`src/rtl/demosaic_pkg.sv`:
```
// Shared widths, mode encodings and rounding offsets for the demosaicing
// averaging datapath.
package demosaic_pkg;

  localparam int DATA_W = 5;
  localparam int SUM_W  = 7;

  localparam logic MODE_AVG4 = 1'b0;
  localparam logic MODE_AVG2 = 1'b1;

  // Half an LSB of the divisor, added before the shift to round to nearest
  localparam logic [SUM_W-1:0] RND_AVG4 = 7'd2;
  localparam logic [SUM_W-1:0] RND_AVG2 = 7'd1;

endpackage

```
`src/rtl/adder4x5.sv`:
```
// 4-operand, 5-bit carry-save compressor: two cascaded 3:2 layers, leaving
// a redundant pair whose sum (mod 128) equals a+b+c+d.
module adder4x5
  import demosaic_pkg::*;
(
  input  logic [DATA_W-1:0] a,
  input  logic [DATA_W-1:0] b,
  input  logic [DATA_W-1:0] c,
  input  logic [DATA_W-1:0] d,
  output logic [SUM_W-1:0]  out1,
  output logic [SUM_W-1:0]  out2
);

  logic [SUM_W-1:0] a_x, b_x, c_x, d_x;
  logic [SUM_W-1:0] s_l1, c_l1;

  always_comb begin
    a_x  = SUM_W'(a);
    b_x  = SUM_W'(b);
    c_x  = SUM_W'(c);
    d_x  = SUM_W'(d);
    s_l1 = a_x ^ b_x ^ c_x;
    c_l1 = ((a_x & b_x) | (a_x & c_x) | (b_x & c_x)) << 1;
    out1 = s_l1 ^ c_l1 ^ d_x;
    out2 = ((s_l1 & c_l1) | (s_l1 & d_x) | (c_l1 & d_x)) << 1;
  end

endmodule

```
`src/rtl/csa_share_arbiter.sv`:
```
// Round-robin share of one carry-save compressor between two averaging
// requesters, followed by a carry-propagate add and rounded average.
module csa_share_arbiter #(
  parameter int DATA_W = demosaic_pkg::DATA_W,
  parameter int SUM_W  = demosaic_pkg::SUM_W,
  parameter int CNT_W  = 16
) (
  input  logic                clk,
  input  logic                rst,
  input  logic                req0_valid,
  output logic                req0_ready,
  input  logic [4*DATA_W-1:0] req0_data,
  input  logic                req0_mode,
  input  logic                req1_valid,
  output logic                req1_ready,
  input  logic [4*DATA_W-1:0] req1_data,
  input  logic                req1_mode,
  output logic                out_valid,
  input  logic                out_ready,
  output logic                out_id,
  output logic [SUM_W-1:0]    out_sum,
  output logic [DATA_W-1:0]   out_avg,
  output logic [CNT_W-1:0]    cnt0,
  output logic [CNT_W-1:0]    cnt1,
  output logic                busy
);
  import demosaic_pkg::*;

  logic                last;
  logic                grant0, grant1, acc0, acc1;
  logic                s2_adv, s1_free;
  logic [4*DATA_W-1:0] sel_data;
  logic                sel_mode, sel_id;
  logic [DATA_W-1:0]   op_a, op_b, op_c, op_d;
  logic [SUM_W-1:0]    csa_out1, csa_out2;
  logic                vld_p1, id_p1, mode_p1;
  logic [SUM_W-1:0]    out1_p1, out2_p1;
  logic [SUM_W-1:0]    sum_p2;

  function automatic logic [DATA_W-1:0] round_avg(input logic [SUM_W-1:0] sum,
                                                  input logic mode);
    logic [SUM_W-1:0] t;
    if (mode == MODE_AVG2) begin
      t = sum + RND_AVG2;
      return t[DATA_W:1];
    end
    t = sum + RND_AVG4;
    return t[DATA_W+1:2];
  endfunction

  function automatic logic [CNT_W-1:0] sat_inc(input logic [CNT_W-1:0] v);
    return (&v) ? v : v + 1'b1;
  endfunction

  always_comb begin
    s2_adv     = !out_valid || out_ready;
    s1_free    = !vld_p1 || s2_adv;
    // last == 1 means port 1 was served most recently, so port 0 wins a tie
    grant0     = req0_valid && (!req1_valid || last);
    grant1     = req1_valid && (!req0_valid || !last);
    req0_ready = grant0 && s1_free;
    req1_ready = grant1 && s1_free;
    acc0       = req0_valid && req0_ready;
    acc1       = req1_valid && req1_ready;
    sel_id     = grant1;
    sel_data   = grant1 ? req1_data : req0_data;
    sel_mode   = grant1 ? req1_mode : req0_mode;
    op_a       = sel_data[DATA_W-1:0];
    op_b       = sel_data[2*DATA_W-1:DATA_W];
    op_c       = (sel_mode == MODE_AVG2) ? '0 : sel_data[3*DATA_W-1:2*DATA_W];
    op_d       = (sel_mode == MODE_AVG2) ? '0 : sel_data[4*DATA_W-1:3*DATA_W];
    sum_p2     = out1_p1 + out2_p1;
    busy       = vld_p1 | out_valid;
  end

  adder4x5 u_csa (
    .a    (op_a),
    .b    (op_b),
    .c    (op_c),
    .d    (op_d),
    .out1 (csa_out1),
    .out2 (csa_out2)
  );

  // Stage 1 boundary: carry-save pair captured with its tag and mode
  always_ff @(posedge clk) begin
    if (s1_free && (acc0 || acc1)) begin
      out1_p1 <= csa_out1;
      out2_p1 <= csa_out2;
      id_p1   <= sel_id;
      mode_p1 <= sel_mode;
    end
  end

  // Control, counters and the stage 2 boundary (result registers)
  always_ff @(posedge clk) begin
    if (rst) begin
      last      <= 1'b1;
      vld_p1    <= 1'b0;
      out_valid <= 1'b0;
      out_id    <= 1'b0;
      out_sum   <= '0;
      out_avg   <= '0;
      cnt0      <= '0;
      cnt1      <= '0;
    end else begin
      if (acc0 || acc1) last <= acc1;
      if (acc0) cnt0 <= sat_inc(cnt0);
      if (acc1) cnt1 <= sat_inc(cnt1);
      if (s1_free) vld_p1 <= acc0 || acc1;
      if (s2_adv) begin
        out_valid <= vld_p1;
        if (vld_p1) begin
          out_sum <= sum_p2;
          out_avg <= round_avg(sum_p2, mode_p1);
          out_id  <= id_p1;
        end
      end
    end
  end

endmodule

```
`config.mk`:
```
export PLATFORM = ihp-sg13g2
export DESIGN_NAME = csa_share_arbiter
export DESIGN_NICKNAME = d
export VERILOG_FILES = /design/src/rtl/demosaic_pkg.sv /design/src/rtl/adder4x5.sv /design/src/rtl/csa_share_arbiter.sv
export SDC_FILE = /design/constraint.sdc
export NUM_CORES = 1
export LEC_CHECK = 0
export BUFFER_PORTS_ARGS = -buffer_cell sg13g2_buf_2
export CAP_MARGIN = 5
export CORE_AREA = 20 20 150 153
export CTS_CLUSTER_DIAMETER = 200
export DETAILED_ROUTE_END_ITERATION = 8
export DIE_AREA = 0 0 170 173
export PLACE_DENSITY = 0.7
export REMOVE_ABC_BUFFERS = 1
export SYNTH_ARGS = -nofsm -noshare
export SYNTH_HDL_FRONTEND = slang
export SYNTH_HIERARCHICAL = 1
export SYNTH_SLANG_ARGS = --single-unit
```
`constraint.sdc`:
```
create_clock -name clk -period 1.4 [get_ports clk]
set_input_delay 0.14 -clock clk [delete_from_list [all_inputs] [get_ports clk]]
set_output_delay 0.14 -clock clk [all_outputs]
set_load 0.02 [all_outputs]
```
Yosys cells after proc, flatten, opt, wreduce, memory -nomap -nowiden
Cells that the tools add are included.
{"block": "word_totals", "latchBits": 0, "ramBits": 0, "mem_count": 0, "out_inout_bits": 49, "mem_bits_ro": 0, "input_bits": 47, "elab_cells": 66, "register_bits": 63}
{"block": "op_classes", "order_cmp": 0, "n_reduce_logical": 22, "n_mux": 10, "n_shift": 0, "n_eq_ne": 0, "add_sub_neg": 5, "n_mul": 0, "div_mod_pow": 0, "bitwise_logic": 17}
{"op": "adder 16 x 1 -> 16 bit, second input constant", "count": 2}
{"op": "AND reduction 16 bit", "count": 2}
{"op": "2-to-1 mux 20 bit", "count": 1}
{"op": "2-to-1 mux 5 bit", "count": 4}
{"op": "OR 6 bit", "count": 3}
{"op": "AND 5 bit", "count": 3}
{"op": "AND 6 x 5 -> 6 bit", "count": 2}
{"op": "bitwise XOR 5 bit", "count": 2}
{"op": "adder 7 x 2 -> 7 bit, second input constant", "count": 1}
{"op": "adder 7 bit", "count": 1}
{"op": "logical AND 1 bit", "count": 7}
{"op": "bitwise XOR 7 x 5 -> 7 bit", "count": 1}
{"op": "bitwise XOR 7 bit", "count": 1}
{"op": "adder 6 x 1 -> 6 bit, second input constant", "count": 1}
{"op": "AND 6 bit", "count": 1}
{"op": "OR 6 x 5 -> 6 bit", "count": 1}
{"op": "AND reduction 2 bit", "count": 3}
{"op": "logical NOT 1 bit", "count": 5}
{"op": "logical OR 1 bit", "count": 5}
{"op": "2-to-1 mux 1 bit", "count": 5}
{"op": "NOT 1 bit", "count": 2}
{"op": "OR 1 bit", "count": 1}

Longest topological paths before layout
Gate-level depths: netlist (run 1).
{"block": "logic_depth", "depth_word": 11, "mapped_depth": 11, "mapped_depth_nobuf": 8}

Hierarchy
The synthesis (run 1) kept the hierarchy.
{"module": "csa_share_arbiter", "instances": 1, "seq_area_each_um2": 3135.3, "area_per_inst_um2": 6822.0, "cells_per_inst": 419}
{"module": "adder4x5", "instances": 1, "seq_area_each_um2": 0.0, "area_per_inst_um2": 613.1, "cells_per_inst": 55}

Worst setup path after synthesis (run 1)
Ideal clock, no wire load.
{"block": "synth_timing", "kind": "flip-flop to flip-flop", "startpoint": "register last", "endpoint": "register out1_p1[4]", "setup_ps": 118, "synth_period_minus_slack_ps": 1464, "path_buffers": 2, "setup_slack_ps": -64, "t_required_ps": 1282, "t_arrival_ps": 1346, "path_stages_with_launch": 11, "cell_sequence": "dfrbpq_1 > nand2_1 > and2_1 > buf_2 > mux2_1 > buf_1 > a21oi_1 > a21oi_1 > a221oi_1 > xnor2_1 > mux2_1"}
{"block": "synth_via", "elab_chain_len": 10, "elab_cells_between_ends": 24, "classes_between": "mux (4); bitwise (9); reduce/logical (11)"}
{"item": "start: declaration", "line_no": "csa_share_arbiter.sv:29", "source": "logic last;"}
{"item": "start signal: assignment", "line_no": "csa_share_arbiter.sv:98", "source": "last <= 1'b1;"}
{"item": "start signal: assignment", "line_no": "csa_share_arbiter.sv:107", "source": "if (acc0 || acc1) last <= acc1;"}
{"item": "logical NOT 1 bit *", "line_no": "csa_share_arbiter.sv:60", "source": "grant1 = req1_valid && (!req0_valid || !last);"}
{"item": "logical OR 1 bit *", "line_no": "csa_share_arbiter.sv:60"}
{"item": "logical AND 1 bit *", "line_no": "csa_share_arbiter.sv:60"}
{"item": "2-to-1 mux 20 bit / 2-to-1 mux 1 bit (equally long branches)", "line_no": "csa_share_arbiter.sv:66, csa_share_arbiter.sv:67"}
{"item": "2-to-1 mux 5 bit *", "line_no": "csa_share_arbiter.sv:70", "source": "op_c = (sel_mode == MODE_AVG2) ? '0 : sel_data[3*DATA_W-1:2*DATA_W];"}
{"item": "net op_c[3]", "line_no": "csa_share_arbiter.sv:34", "source": "logic [DATA_W-1:0] op_a, op_b, op_c, op_d;"}
{"item": "AND 5 bit", "line_no": "adder4x5.sv:23", "source": "c_l1 = ((a_x & b_x) | (a_x & c_x) | (b_x & c_x)) << 1;"}
{"item": "OR 6 bit", "line_no": "adder4x5.sv:23"}
{"item": "OR 6 x 5 -> 6 bit *", "line_no": "adder4x5.sv:23"}
{"item": "bitwise XOR 7 bit *", "line_no": "adder4x5.sv:24", "source": "out1 = s_l1 ^ c_l1 ^ d_x;"}
{"item": "bitwise XOR 7 x 5 -> 7 bit *", "line_no": "adder4x5.sv:24"}
{"item": "net csa_out1[4]", "line_no": "csa_share_arbiter.sv:35", "source": "logic [SUM_W-1:0] csa_out1, csa_out2;"}
{"item": "end signal: assignment", "line_no": "csa_share_arbiter.sv:88", "source": "out1_p1 <= csa_out1;"}
{"item": "end: declaration", "line_no": "csa_share_arbiter.sv:37", "source": "logic [SUM_W-1:0] out1_p1, out2_p1;"}
The timed path passes the listed nets; every way through them passes the cells marked *.
A chain may end at the register's enable or synchronous reset.

Worst setup path in the final report (run 1)
{"block": "layout_timing", "startpoint": "register out1_p1[2]", "endpoint": "register out_avg[4]"}
{"block": "layout_via", "elab_chain_len": 4, "elab_cells_between_ends": 5, "classes_between": "add/sub (3); mux (2)"}
{"item": "adder 7 bit *", "line_no": "csa_share_arbiter.sv:72", "source": "sum_p2 = out1_p1 + out2_p1;"}
{"item": "adder 6 x 1 -> 6 bit", "line_no": "csa_share_arbiter.sv:44", "source": "t = sum + RND_AVG2;"}
{"item": "2-to-1 mux 5 bit", "line_no": "csa_share_arbiter.sv:43", "source": "if (mode == MODE_AVG2) begin"}
{"item": "2-to-1 mux 5 bit *", "line_no": "csa_share_arbiter.sv:47", "source": "t = sum + RND_AVG4;"}
{"item": "end signal: assignment", "line_no": "csa_share_arbiter.sv:115", "source": "out_avg <= round_avg(sum_p2, mode_p1);"}
{"item": "end: declaration", "line_no": "csa_share_arbiter.sv:22", "source": "output logic [DATA_W-1:0] out_avg,"}
Every way passes the cells marked *; elsewhere a longest branch is shown, timed or not. The select of a mux whose other input is x is not followed.

==> results of run 1 <==
-- cells by family after synthesis --
group | count (synthesis) | synth area share
AND/OR/NAND/NOR | 207 | 0.238
AO/OA/AOI/OAI | 74 | 0.101
flip-flops | 64 | 0.422
XOR/XNOR | 55 | 0.107
buffers and inverters | 42 | 0.0564
multiplexers | 30 | 0.0735
other | 2 | 0.00195
-- state kept, by name (all words and copies together), names as in the netlist, 5 cells and up --
signal   count
out2_p1      7
cnt1        16
out_sum      7
out1_p1      7
out_avg      5
cnt0        16
-- cell usage in the layout (no fill, tap or decap), drive strengths merged, types with 4 or more instances in the layout --
| cell type | count |
|---|---|
| xor2 | 24 |
| a21oi | 39 |
| or2 | 8 |
| buf | 224 |
| nand2b | 10 |
| dfrbpq | 64 |
| mux2 | 30 |
| and3 | 9 |
| tiehi | 64 |
| inv | 13 |
| a221oi | 10 |
| a22oi | 8 |
| nand2 | 48 |
| nand4 | 4 |
| nor3 | 22 |
| and2 | 13 |
| nor2 | 63 |
| xnor2 | 31 |
| nand3 | 13 |
| o21ai | 14 |
| nor2b | 7 |
-- critical path, cell delays in order, from the launching register on --
cell	delay [ns]
dfrbpq_2	0.19
a22oi_1	0.11
nand2b_1	0.08
a221oi_1	0.21
buf_2	0.13
nor2_2	0.06
a22oi_1	0.12
or4_1	0.12
buf_2	0.09
nor3_2	0.03
or4_1	0.20
-- stage by stage --
stage / worst slack, ns / hold WS, ns / cells
detailed placement: -0.113 / 0.295 / 689
CTS: -0.0145 / 0.0438 / 712
global placement: -0.0654 / 0.287 / 689
floorplan: -0.279 / 0.193 / 510
finish: -0.0509 / 0.0567 / 734
global route: -0.155 / 0.0458 / 734
-- power by group through the flow --
stage                     logic, µW  clock network [µW]  registers (µW)
after floorplan                1150                   0            2980
after global placement         1750                   0            2910
after detailed placement       1810                   0            2920
after CTS                      1880                1380            2900
after global routing           2300                1450            2930
final                          2100                1340            2910
-- layout make-up --
class | count | area, µm²
Clock buffer | 17 | 392
Fill cell | 938 | 6700
Inverter | 13 | 72.6
Multi-Input combinational cell | 366 | 4040
Sequential cell | 64 | 3150
Tie cell | 67 | 486
Timing Repair Buffer | 207 | 1820
-- Yosys cell counts (all sizes together) (13+ instances only) --
cell type,count
nor2,63
nor3,22
inv,13
o21ai,14
mux2,30
dfrbpq,64
buf,29
and2,13
xnor2,31
nand2,48
nand3,13
a21oi,39
xor2,24
-- per-layer routing --
layer	up-vias	part of all wire	track usage
Metal1	2117	-	-
Metal2	1672	0.56	0.177
Metal3	63	0.41	0.107
Metal4	0	0.027	0.00152
Metal5	-	0	0
-- how the worst max path moves through the flow --
stage | cells after the start | from | end
finish | 10 | out1_p1[2]$_DFFE_PP_ | out_avg[4]$_SDFFE_PP0P_
global route | 10 | out1_p1[2]$_DFFE_PP_ | out_avg[4]$_SDFFE_PP0P_
CTS | 9 | last$_SDFFE_PP1P_ | out1_p1[2]$_DFFE_PP_
detailed placement | 9 | req0_valid | out1_p1[1]$_DFFE_PP_
global placement | 9 | req0_valid | out1_p1[1]$_DFFE_PP_
floorplan | 8 | last$_SDFFE_PP1P_ | out1_p1[4]$_DFFE_PP_
-- what timing repair did --
item,4_1_cts,5_1_grt
cloned,0,0
setup buffers,6,24
pin swaps,10,34
gates resized for setup,16,44
endpoints found under the setup margin,13,27
==> summary.txt, run 1 <==
Timing
  – Crit share post-route: 1.04
  – Final hold vios: 0
  – Slew Limit Headroom: 0.895
  – Maximum clock rate: 689 MHz
  – Worst-margin pin slew: 0.262 ns
  – Min cycle time layout: 1.45 ns
  – Setup WS post-layout: -0.0509 ns
  – Fin. max-slew vios: 0
  – Clk_skew: around 0.0034 ns
  – Final TNS setup: -0.0779 ns
  – RSZ-0062 raised after global routing: true
  – Final setup viols: 4
  – Max-fanout violation count: 1

Floorplanning
  – Area of the die: 29400 µm²
  – Starting density of the core: 0.446
  – Chip Width: 170 µm
  – Core region area: 16700 µm²
  – Row count: 34
  – Tapcell count: 0
  – IO Count: 96
  – Die Y: 173 µm

Synthesis
  – Yosys top cell area share: 0.422
  – Syn Inst Count: 474
  – Sequential fraction of the synthesis area: 0.422
  – Mapped Avg Cell Area: 15.7 µm²
  – Dominant cells by area after synthesis: dfrbpq_1 42%, mux2_1 7.1%, nor2_1 6.1%, xnor2_1 6.1%, a21oi_1 4.8%
  – Yosys cell types: 35
  – Syn. warnings: 4
  – Cell area after synthesis: 7440 µm²
  – Largest area contributor in the synthesized netlist: dfrbpq_1
  – Synth Register Bits: 64
  – Post-synth top flop: dfrbpq_1

Power and ir drop
  – Switching Fraction: 0.258
  – Sequential share of power: 0.458
  – Pleak: roughly 0.47 µW
  – Clock power share: 0.212
  – Peak supply drop: 7.75 mV
  – Pwr per Cell Area: 638 nW/µm²
  – Pint: 4710 µW
  – Total net switching power: 1640 µW
  – Logic pwr share: 0.330
  – Tot Pwr: 6350 µW

Worst setup path
  – Reg2reg path depth: 10
  – CP Class: flip-flop to flip-flop
  – R2R Setup Slk: -0.05 ns
  – Critical R2R Capture: out_avg[4]$_SDFFE_PP0P_
  – Crit end category: flip-flop
  – Worst r2r src: out1_p1[2]$_DFFE_PP_
  – Worst EP required: around 1.6 ns
  – Largest fanout on the critical path: 4
  – CP arrival: 1.66 ns
  – CP startpoint kind: flip-flop

Drt
  – DR pass1 iterations: 4
  – Routed wl Metal3: 6.29 mm
  – DR WL/cell: just over 20 µm
  – Wire length on Metal2: around 8.5 mm
  – Vias per cell: 5.25
  – Total Wirelength: 15.2 mm
  – DRT iter0 DRCs: approximately 210
  – Metal4 wire len: about 400 µm
  – Drc violations: 0
  – Vias: 3852
  – Final ANT Viol Nets: 0

Outcome
  – Failing checks: max-fanout violations, negative setup slack
  – Outcome: complete, but fails checks

Clocking
  – # H-tree levels: 4
  – CTS tree: built
  – Root Driver: buf_4
  – Reg clk slew, reported paths: 0.03 ns
  – Clk sinks: 64
  – Worst-Skew Late Latency: approximately 0.33 ns
  – CTS Buf Count: 17
  – CTS Hold Bufs: 0
  – Clk buf depth: 2

Min path
  – WHS Path Cells: 3
  – Min-Delay Path Class: input pin to flip-flop
  – Hold Crit Endpoint: out_valid$_SDFFE_PP0P_
  – Beginning of the worst hold path: out_ready

Job
  – Maxcap violations: 0

Final layout
  – Area delta synth->final: 33.9%
  – ANT cells: 0
  – Nets: a little under 800
  – Layout cell share with drive strength beyond 1: 0.247
  – Design Area, Final: 9960 µm²
  – Final Util: 0.598

GRT
  – GRT Total Usage: 0.0697
  – Vias in the first global route: 3950
  – Largest net degree at the start of global routing: 17
  – GRT overflow: 0
  – Global-route wire length before repair: 23.7 mm
  – Initial antenna violation count: 0

Placement
  – Placed inst area: 9090 µm²
  – Post-DP HPWL: 12.1 mm
  – Number of port buffers: 95
  – Final GP Congestion: 0.563
(Power assumes the default switching activity.)
==> inputs of run 2 (changes only) <==
--- a/config.mk
+++ b/config.mk
@@ -5,13 +5,13 @@
 export SDC_FILE = /design/constraint.sdc
 export NUM_CORES = 1
 export LEC_CHECK = 0
-export BUFFER_PORTS_ARGS = -buffer_cell sg13g2_buf_2
 export CAP_MARGIN = 5
 export CORE_AREA = 20 20 150 153
 export CTS_CLUSTER_DIAMETER = 200
 export DETAILED_ROUTE_END_ITERATION = 8
 export DIE_AREA = 0 0 170 173
-export PLACE_DENSITY = 0.7
+export DONT_BUFFER_PORTS = 1
+export PLACE_DENSITY = 0.63
 export REMOVE_ABC_BUFFERS = 1
 export SYNTH_ARGS = -nofsm -noshare
 export SYNTH_HDL_FRONTEND = slang
==> constraint.sdc (replaced) <==
create_clock -name clk -period 1.4 [get_ports clk]
set_input_delay 0.14 -clock clk [delete_from_list [all_inputs] [get_ports clk]]
set_output_delay 0.14 -clock clk [all_outputs]
set_load 0.1 [all_outputs]
==> summary.txt, run 2 (synthesis results as in run 1) <==
Final layout
  – ANT cells: 0 (unchanged)
  – Nets: 722 (-7.8%)
  – Largest registers: cnt0 (16), cnt1 (16)
  – Layout cell share with drive strength beyond 1: 0.126 (-0.120)
  – Area delta synth->final: 25.7%
  – Final Util: 0.561 (-0.0368)
  – Most common cell after layout, fill and taps aside: buf_1
  – Highest-count cells in the layout ignoring fill and taps: 123 x buf_1, 64 x tiehi, 60 x nor2_1, 56 x dfrbpq_1, 45 x nand2_1
  – Filler cell count: 913 (-2.7%)
  – Design Area, Final: 9340 µm² (-6.2%)

Clocking
  – # H-tree levels: 4 (unchanged)
  – Worst-Skew Late Latency: 0.33 ns (about the same)
  – Clk buf depth: 2 (unchanged)
  – Clk sinks: 64 (unchanged)
  – Reg clk slew, reported paths: 0.03 ns (about the same)
  – CTS tree: built
  – Root Driver: buf_4
  – CTS Buf Count: 17 (unchanged)

Floorplanning
  – IO Count: 96 (unchanged)
  – Chip Width: 170 µm (unchanged)
  – Area of the die: 29400 µm² (unchanged)
  – Starting density of the core: 0.446 (unchanged)
  – Die Y: 173 µm (unchanged)
  – Row count: 34 (unchanged)
  – Core region area: 16700 µm² (unchanged)
  – Tapcell count: 0 (unchanged)

Worst setup path
  – CP startpoint kind: flip-flop
  – Worst EP required: 1.61 ns (about the same)
  – CP Class: flip-flop to flip-flop
  – Largest fanout on the critical path: 5 (+1)
  – Crit end category: flip-flop
  – R2R Setup Slk: -0.002 ns (+0.05 ns)
  – CP arrival: 1.62 ns (-0.04 ns)

Drt
  – Vias: 3715 (-3.6%)
  – DRT iter0 DRCs: 137 (-33%)
  – Final ANT Viol Nets: 0 (unchanged)
  – Vias per cell: 5.52 (+5.2%)
  – Total Wirelength: 14.8 mm (-2.7%)
  – DR WL/cell: 22.0 µm (+6.1%)
  – DR pass1 iterations: 4 (unchanged)
  – Drc violations: 0 (unchanged)

GRT
  – GRT Total Usage: 0.0682 (-0.00148)
  – Global-route wire length before repair: 22.9 mm (-3.2%)
  – Vias in the first global route: 3764 (-4.7%)
  – Largest net degree at the start of global routing: 46 (+29)
  – Initial antenna violation count: 0 (unchanged)
  – GRT overflow: 0 (unchanged)

Power and ir drop
  – Logic pwr share: 0.341 (+0.011)
  – Pleak: 0.506 µW (+8.0%)
  – Sequential share of power: 0.449 (-0.009)
  – Pint: 4570 µW (-2.9%)
  – Switching Fraction: 0.293 (+0.0347)
  – Total net switching power: 1890 µW (+16%)
  – Pwr per Cell Area: 692 nW/µm² (+8.5%)
  – Clock power share: 0.210 (-0.002)
  – Peak supply drop: 9.72 mV (+26%)

Timing
  – Fin. max-slew vios: 0 (unchanged)
  – Final setup viols: 1 (-3)
  – RSZ-0062 raised after global routing: true
  – Worst-margin pin slew: 0.499 ns (+0.236 ns)
  – Maximum clock rate: 714 MHz (+3.5%)
  – Crit share post-route: 1.00 (-0.0352)
  – Clk_skew: 0.00338 ns (-0.0000178 ns)
  – Final hold vios: 0 (unchanged)
  – Setup WS post-layout: -0.00154 ns (+0.0493 ns)
  – Max-fanout violation count: 1 (unchanged)
  – Slew Limit Headroom: 0.801 (-0.0942)
  – Min cycle time layout: 1.40 ns (-0.0493 ns)

Placement
  – Post-DP HPWL: 11.4 mm (-6.0%)
  – Placed inst area: 8470 µm² (-6.9%)
  – Number of port buffers: 0 (-100%)
  – Final GP Congestion: 0.559 (-0.68%)

Min path
  – Min-Delay Path Class: input pin to flip-flop

Outcome
  – Failing checks: max-fanout violations, negative setup slack
  – Outcome: complete, but fails checks

Job
  – Maxcap violations: 0 (unchanged)
## run 2: cell count changes in the layout (fill, tap and decap cells not counted), sizes merged
cell / delta
buf: -64
dlygate4sd3: +3
## run 2: per-layer routing
| layer | routed length, µm | GRT usage | vias to the layer above | part of all wire |
|---|---|---|---|---|
| Metal5 | 17 | 0 | - | 0.0012 |
| Metal4 | 385 | 0 | 2 | 0.026 |
| Metal3 | 6480 | 0.109 | 86 | 0.44 |
| Metal2 | 7900 | 0.170 | 1635 | 0.53 |
| Metal1 | - | - | 1992 | - |
## run 2: through the flow
stage	setup TNS (ns)	total power [µW]	cells	hold WS (ns)	worst slack [ns]
6_report	-0.00154	6470	673	0.0217	-0.00154
5_1_grt	-0.707	6790	673	0.00653	-0.100
4_1_cts	-0.0620	6340	648	0.0153	-0.0461
3_5_place_dp	-0.290	4910	626	0.220	-0.0450
3_3_place_gp	0	4850	626	0.219	0.0115
2_1_floorplan	-14.08	4430	510	0.193	-0.812
## run 2: area by class of cell
cell class | count | area (µm²) | area share
sequential | 64 | 3150 | 0.337
clock buffer | 17 | 392 | 0.0419
timing repair buffer | 146 | 1200 | 0.128
tie | 67 | 486 | 0.0520
inverter | 13 | 72.6 | 0.00777
multi-input combinational | 366 | 4050 | 0.433
## run 2: path summary, 6_finish.rpt
kind | cells past startpoint | startpoint | to
setup / recovery | 9 | last$_SDFFE_PP1P_ | out1_p1[1]$_DFFE_PP_
hold / removal | 2 | rst | out_avg[4]$_SDFFE_PP0P_
setup reg to reg | 9 | last$_SDFFE_PP1P_ | out1_p1[1]$_DFFE_PP_
hold reg to reg | 2 | out_avg[0]$_SDFFE_PP0P_ | out_avg[0]$_SDFFE_PP0P_
## run 2: power groups by stage
stage	logic, µW	clock network (µW)	registers (µW)
global placement	1940	0	2910
finish	2210	1360	2900
detailed placement	1990	0	2920
floorplan	1180	0	3260
CTS	2050	1390	2900
global route	2390	1470	2930
## run 2: repair_timing
| action | 4_1_cts | 5_1_grt |
|---|---|---|
| hold buffers | 3 | 0 |
| resized for setup | 16 | 40 |
| setup buffers | 2 | 18 |
| hold endpoints to repair | 45 | 0 |
| endpoints found under the setup margin | 13 | 29 |
| pin swaps | 4 | 38 |
## run 2: critical path, cell delays in order (launching register included)
cell and delay, ns:
dfrbpq_1 0.18, nand2_2 0.03, and2_2 0.13, mux2_2 0.22, buf_1 0.08, a21oi_2 0.11, a21oi_1 0.11, a221oi_1 0.19
xnor2_1 0.13, mux2_1 0.11
==> inputs of run 3 (changes only) <==
--- a/config.mk
+++ b/config.mk
@@ -11,7 +11,8 @@
 export DETAILED_ROUTE_END_ITERATION = 8
 export DIE_AREA = 0 0 170 173
 export DONT_BUFFER_PORTS = 1
-export PLACE_DENSITY = 0.63
+export HOLD_SLACK_MARGIN = 0.15
+export PLACE_DENSITY = 0.71
 export REMOVE_ABC_BUFFERS = 1
 export SYNTH_ARGS = -nofsm -noshare
 export SYNTH_HDL_FRONTEND = slang
==> summary.txt, run 3 (synthesis results as in run 1) <==
Outcome
  – Outcome: complete, but fails checks
  – Failing checks: max-fanout violations

Floorplanning
  – Core region area: 16700 µm² (unchanged)
  – IO Count: 96 (unchanged)
  – Tapcell count: 0 (unchanged)
  – Die Y: 173 µm (unchanged)
  – Starting density of the core: 0.446 (unchanged)
  – Area of the die: 29400 µm² (unchanged)
  – Row count: 34 (unchanged)
  – Chip Width: 170 µm (unchanged)

Timing
  – Final setup viols: 0 (-1)
  – Final hold vios: 0 (unchanged)
  – Clk_skew: 0.00302 ns (-0.000366 ns)
  – Worst-margin pin slew: 0.507 ns (+0.00805 ns)
  – Min cycle time layout: 1.40 ns (-0.00171 ns)
  – Max-fanout violation count: 1 (unchanged)
  – RSZ-0062 raised after global routing: true
  – Fin. max-slew vios: 0 (unchanged)
  – Setup WS post-layout: 0.000173 ns (+0.00171 ns)
  – Crit share post-route: 1.00 (-0.00122)
  – Slew Limit Headroom: 0.798 (-0.00321)
  – Maximum clock rate: 714 MHz (+0.12%)

Clocking
  – # H-tree levels: 4 (unchanged)
  – Reg clk slew, reported paths: 0.03 ns (about the same)
  – CTS tree: built
  – Clk sinks: 64 (unchanged)
  – Root Driver: buf_4
  – Worst-Skew Late Latency: 0.33 ns (about the same)
  – CTS Buf Count: 17 (unchanged)
  – Clk buf depth: 2 (unchanged)

GRT
  – Initial antenna violation count: 0 (unchanged)
  – GRT overflow: 0 (unchanged)
  – GRT Total Usage: 0.0697 (+0.00154)
  – Largest net degree at the start of global routing: 42 (-8.7%)
  – Vias in the first global route: 3749 (-0.40%)
  – Global-route wire length before repair: 23.6 mm (+2.8%)

Drt
  – Vias: 3791 (+2.0%)
  – Final ANT Viol Nets: 0 (unchanged)
  – DR pass1 iterations: 5 (+1)
  – Routed wl Metal3: 6.69 mm (+3.4%)
  – Metal4 wire len: 404 µm (+4.9%)
  – Drc violations: 0 (unchanged)
  – DRT iter0 DRCs: 197 (+44%)
  – Total Wirelength: 15.6 mm (+5.6%)
  – Vias per cell: 5.52 (about the same)
  – DR WL/cell: 22.7 µm (+3.4%)
  – Wire length on Metal2: 8.50 mm (+7.5%)

Final layout
  – Filler cell count: 922 (+0.99%)
  – Highest-count cells in the layout ignoring fill and taps: 117 x buf_1, 64 x tiehi, 58 x nor2_1, 56 x dfrbpq_1, 44 x nand2_1
  – Final Util: 0.579 (+0.0176)
  – Nets: 736 (+1.9%)
  – ANT cells: 0 (unchanged)
  – Design Area, Final: 9640 µm² (+3.1%)
  – Area delta synth->final: 29.6%
  – Most common cell after layout, fill and taps aside: buf_1
  – Layout cell share with drive strength beyond 1: 0.137 (+0.0105)
  – Largest registers: cnt0 (16), cnt1 (16)

Placement
  – Number of port buffers: 0 (unchanged)
  – Placed inst area: 8410 µm² (-0.69%)
  – Dpl ws: -0.0700 ns (-0.0250 ns)
  – Final GP Congestion: 0.579 (+3.5%)
  – Post-DP HPWL: 11.7 mm (+3.0%)

Power and ir drop
  – Peak supply drop: 9.35 mV (-3.8%)
  – Pleak: 0.490 µW (-3.1%)
  – Tot Pwr: 6580 µW (+1.8%)
  – Pwr per Cell Area: 683 nW/µm² (-1.3%)

Worst setup path
  – CP Launch Point: last$_SDFFE_PP1P_
  – Worst r2r src: last$_SDFFE_PP1P_
  – CP Class: flip-flop to flip-flop
  – Crit end category: flip-flop
  – CP startpoint kind: flip-flop
  – Worst EP required: 1.61 ns (about the same)
  – CP arrival: 1.61 ns (about the same)
  – Largest fanout on the critical path: 8 (+3)

Min path
  – Beginning of the worst hold path: req0_data[4]
  – Min-Delay Path Class: input pin to flip-flop

Job
  – Maxcap violations: 0 (unchanged)
==> run 3: cell types whose count changed in the layout (fill, tap and decap cells not counted), moves of 3 or more <==
cell	delta
mux2_1	-3
buf_2	+3
mux2_2	+3
buf_1	-6
dlygate4sd3_1	+14
==> run 3: stage by stage <==
| step | cells | TNS, ns | hold slack (ns) |
|---|---|---|---|
| floorplan | 510 | -14.08 | 0.193 |
| global placement | 615 | 0 | 0.220 |
| detailed placement | 615 | -0.346 | 0.216 |
| CTS | 652 | 0 | 0.162 |
| global route | 687 | -1.06 | 0.165 |
| finish | 687 | 0 | 0.179 |
==> run 3: metal layers <==
layer / up-vias / global-route usage / share of wire
Metal5: - / 0 / 0.00077
Metal4: 6 / 0.000609 / 0.026
Metal3: 79 / 0.110 / 0.43
Metal2: 1687 / 0.176 / 0.54
Metal1: 2019 / - / -
==> run 3: cell type report <==
class / count / area (µm²) / share of cell area
Timing Repair Buffer: 160 / 1500 / 0.156
Clock buffer: 17 / 392 / 0.0407
Inverter: 13 / 72.6 / 0.00753
Tie cell: 67 / 486 / 0.0505
Multi-Input combinational cell: 366 / 4040 / 0.419
Sequential cell: 64 / 3150 / 0.327
==> run 3: critical path, stage by stage, from the launching register on <==
cell and delay (ns):
dfrbpq_2 0.18, nand2_2 0.03, and2_2 0.13, mux2_2 0.20, buf_8 0.09, a21oi_2 0.10
buf_1 0.10, and3_1 0.14, a221oi_1 0.05, xnor2_1 0.12, mux2_1 0.11
==> run 3: what timing repair did <==
action / in CTS / in global routing
setup endpoints to repair: 9 / 29
pin swaps: 12 / 40
hold buffers: 16 / 1
resized for setup: 15 / 49
setup buffers: 4 / 28
hold endpoints to repair: 52 / 1
==> run 3: final timing paths <==
check        slack (ns)                       to  cells past startpoint
max              0.0002     out1_p1[4]$_DFFE_PP_                     10
min                0.18     out1_p1[5]$_DFFE_PP_                      4
max reg2reg      0.0002     out1_p1[4]$_DFFE_PP_                     10
min reg2reg        0.29  out_sum[5]$_SDFFE_PP0P_                      2
==> run 3: report_power, final <==
part           switching, µW  internal (µW)
clock network            497            859
logic                   1320           1000
registers                113           2790
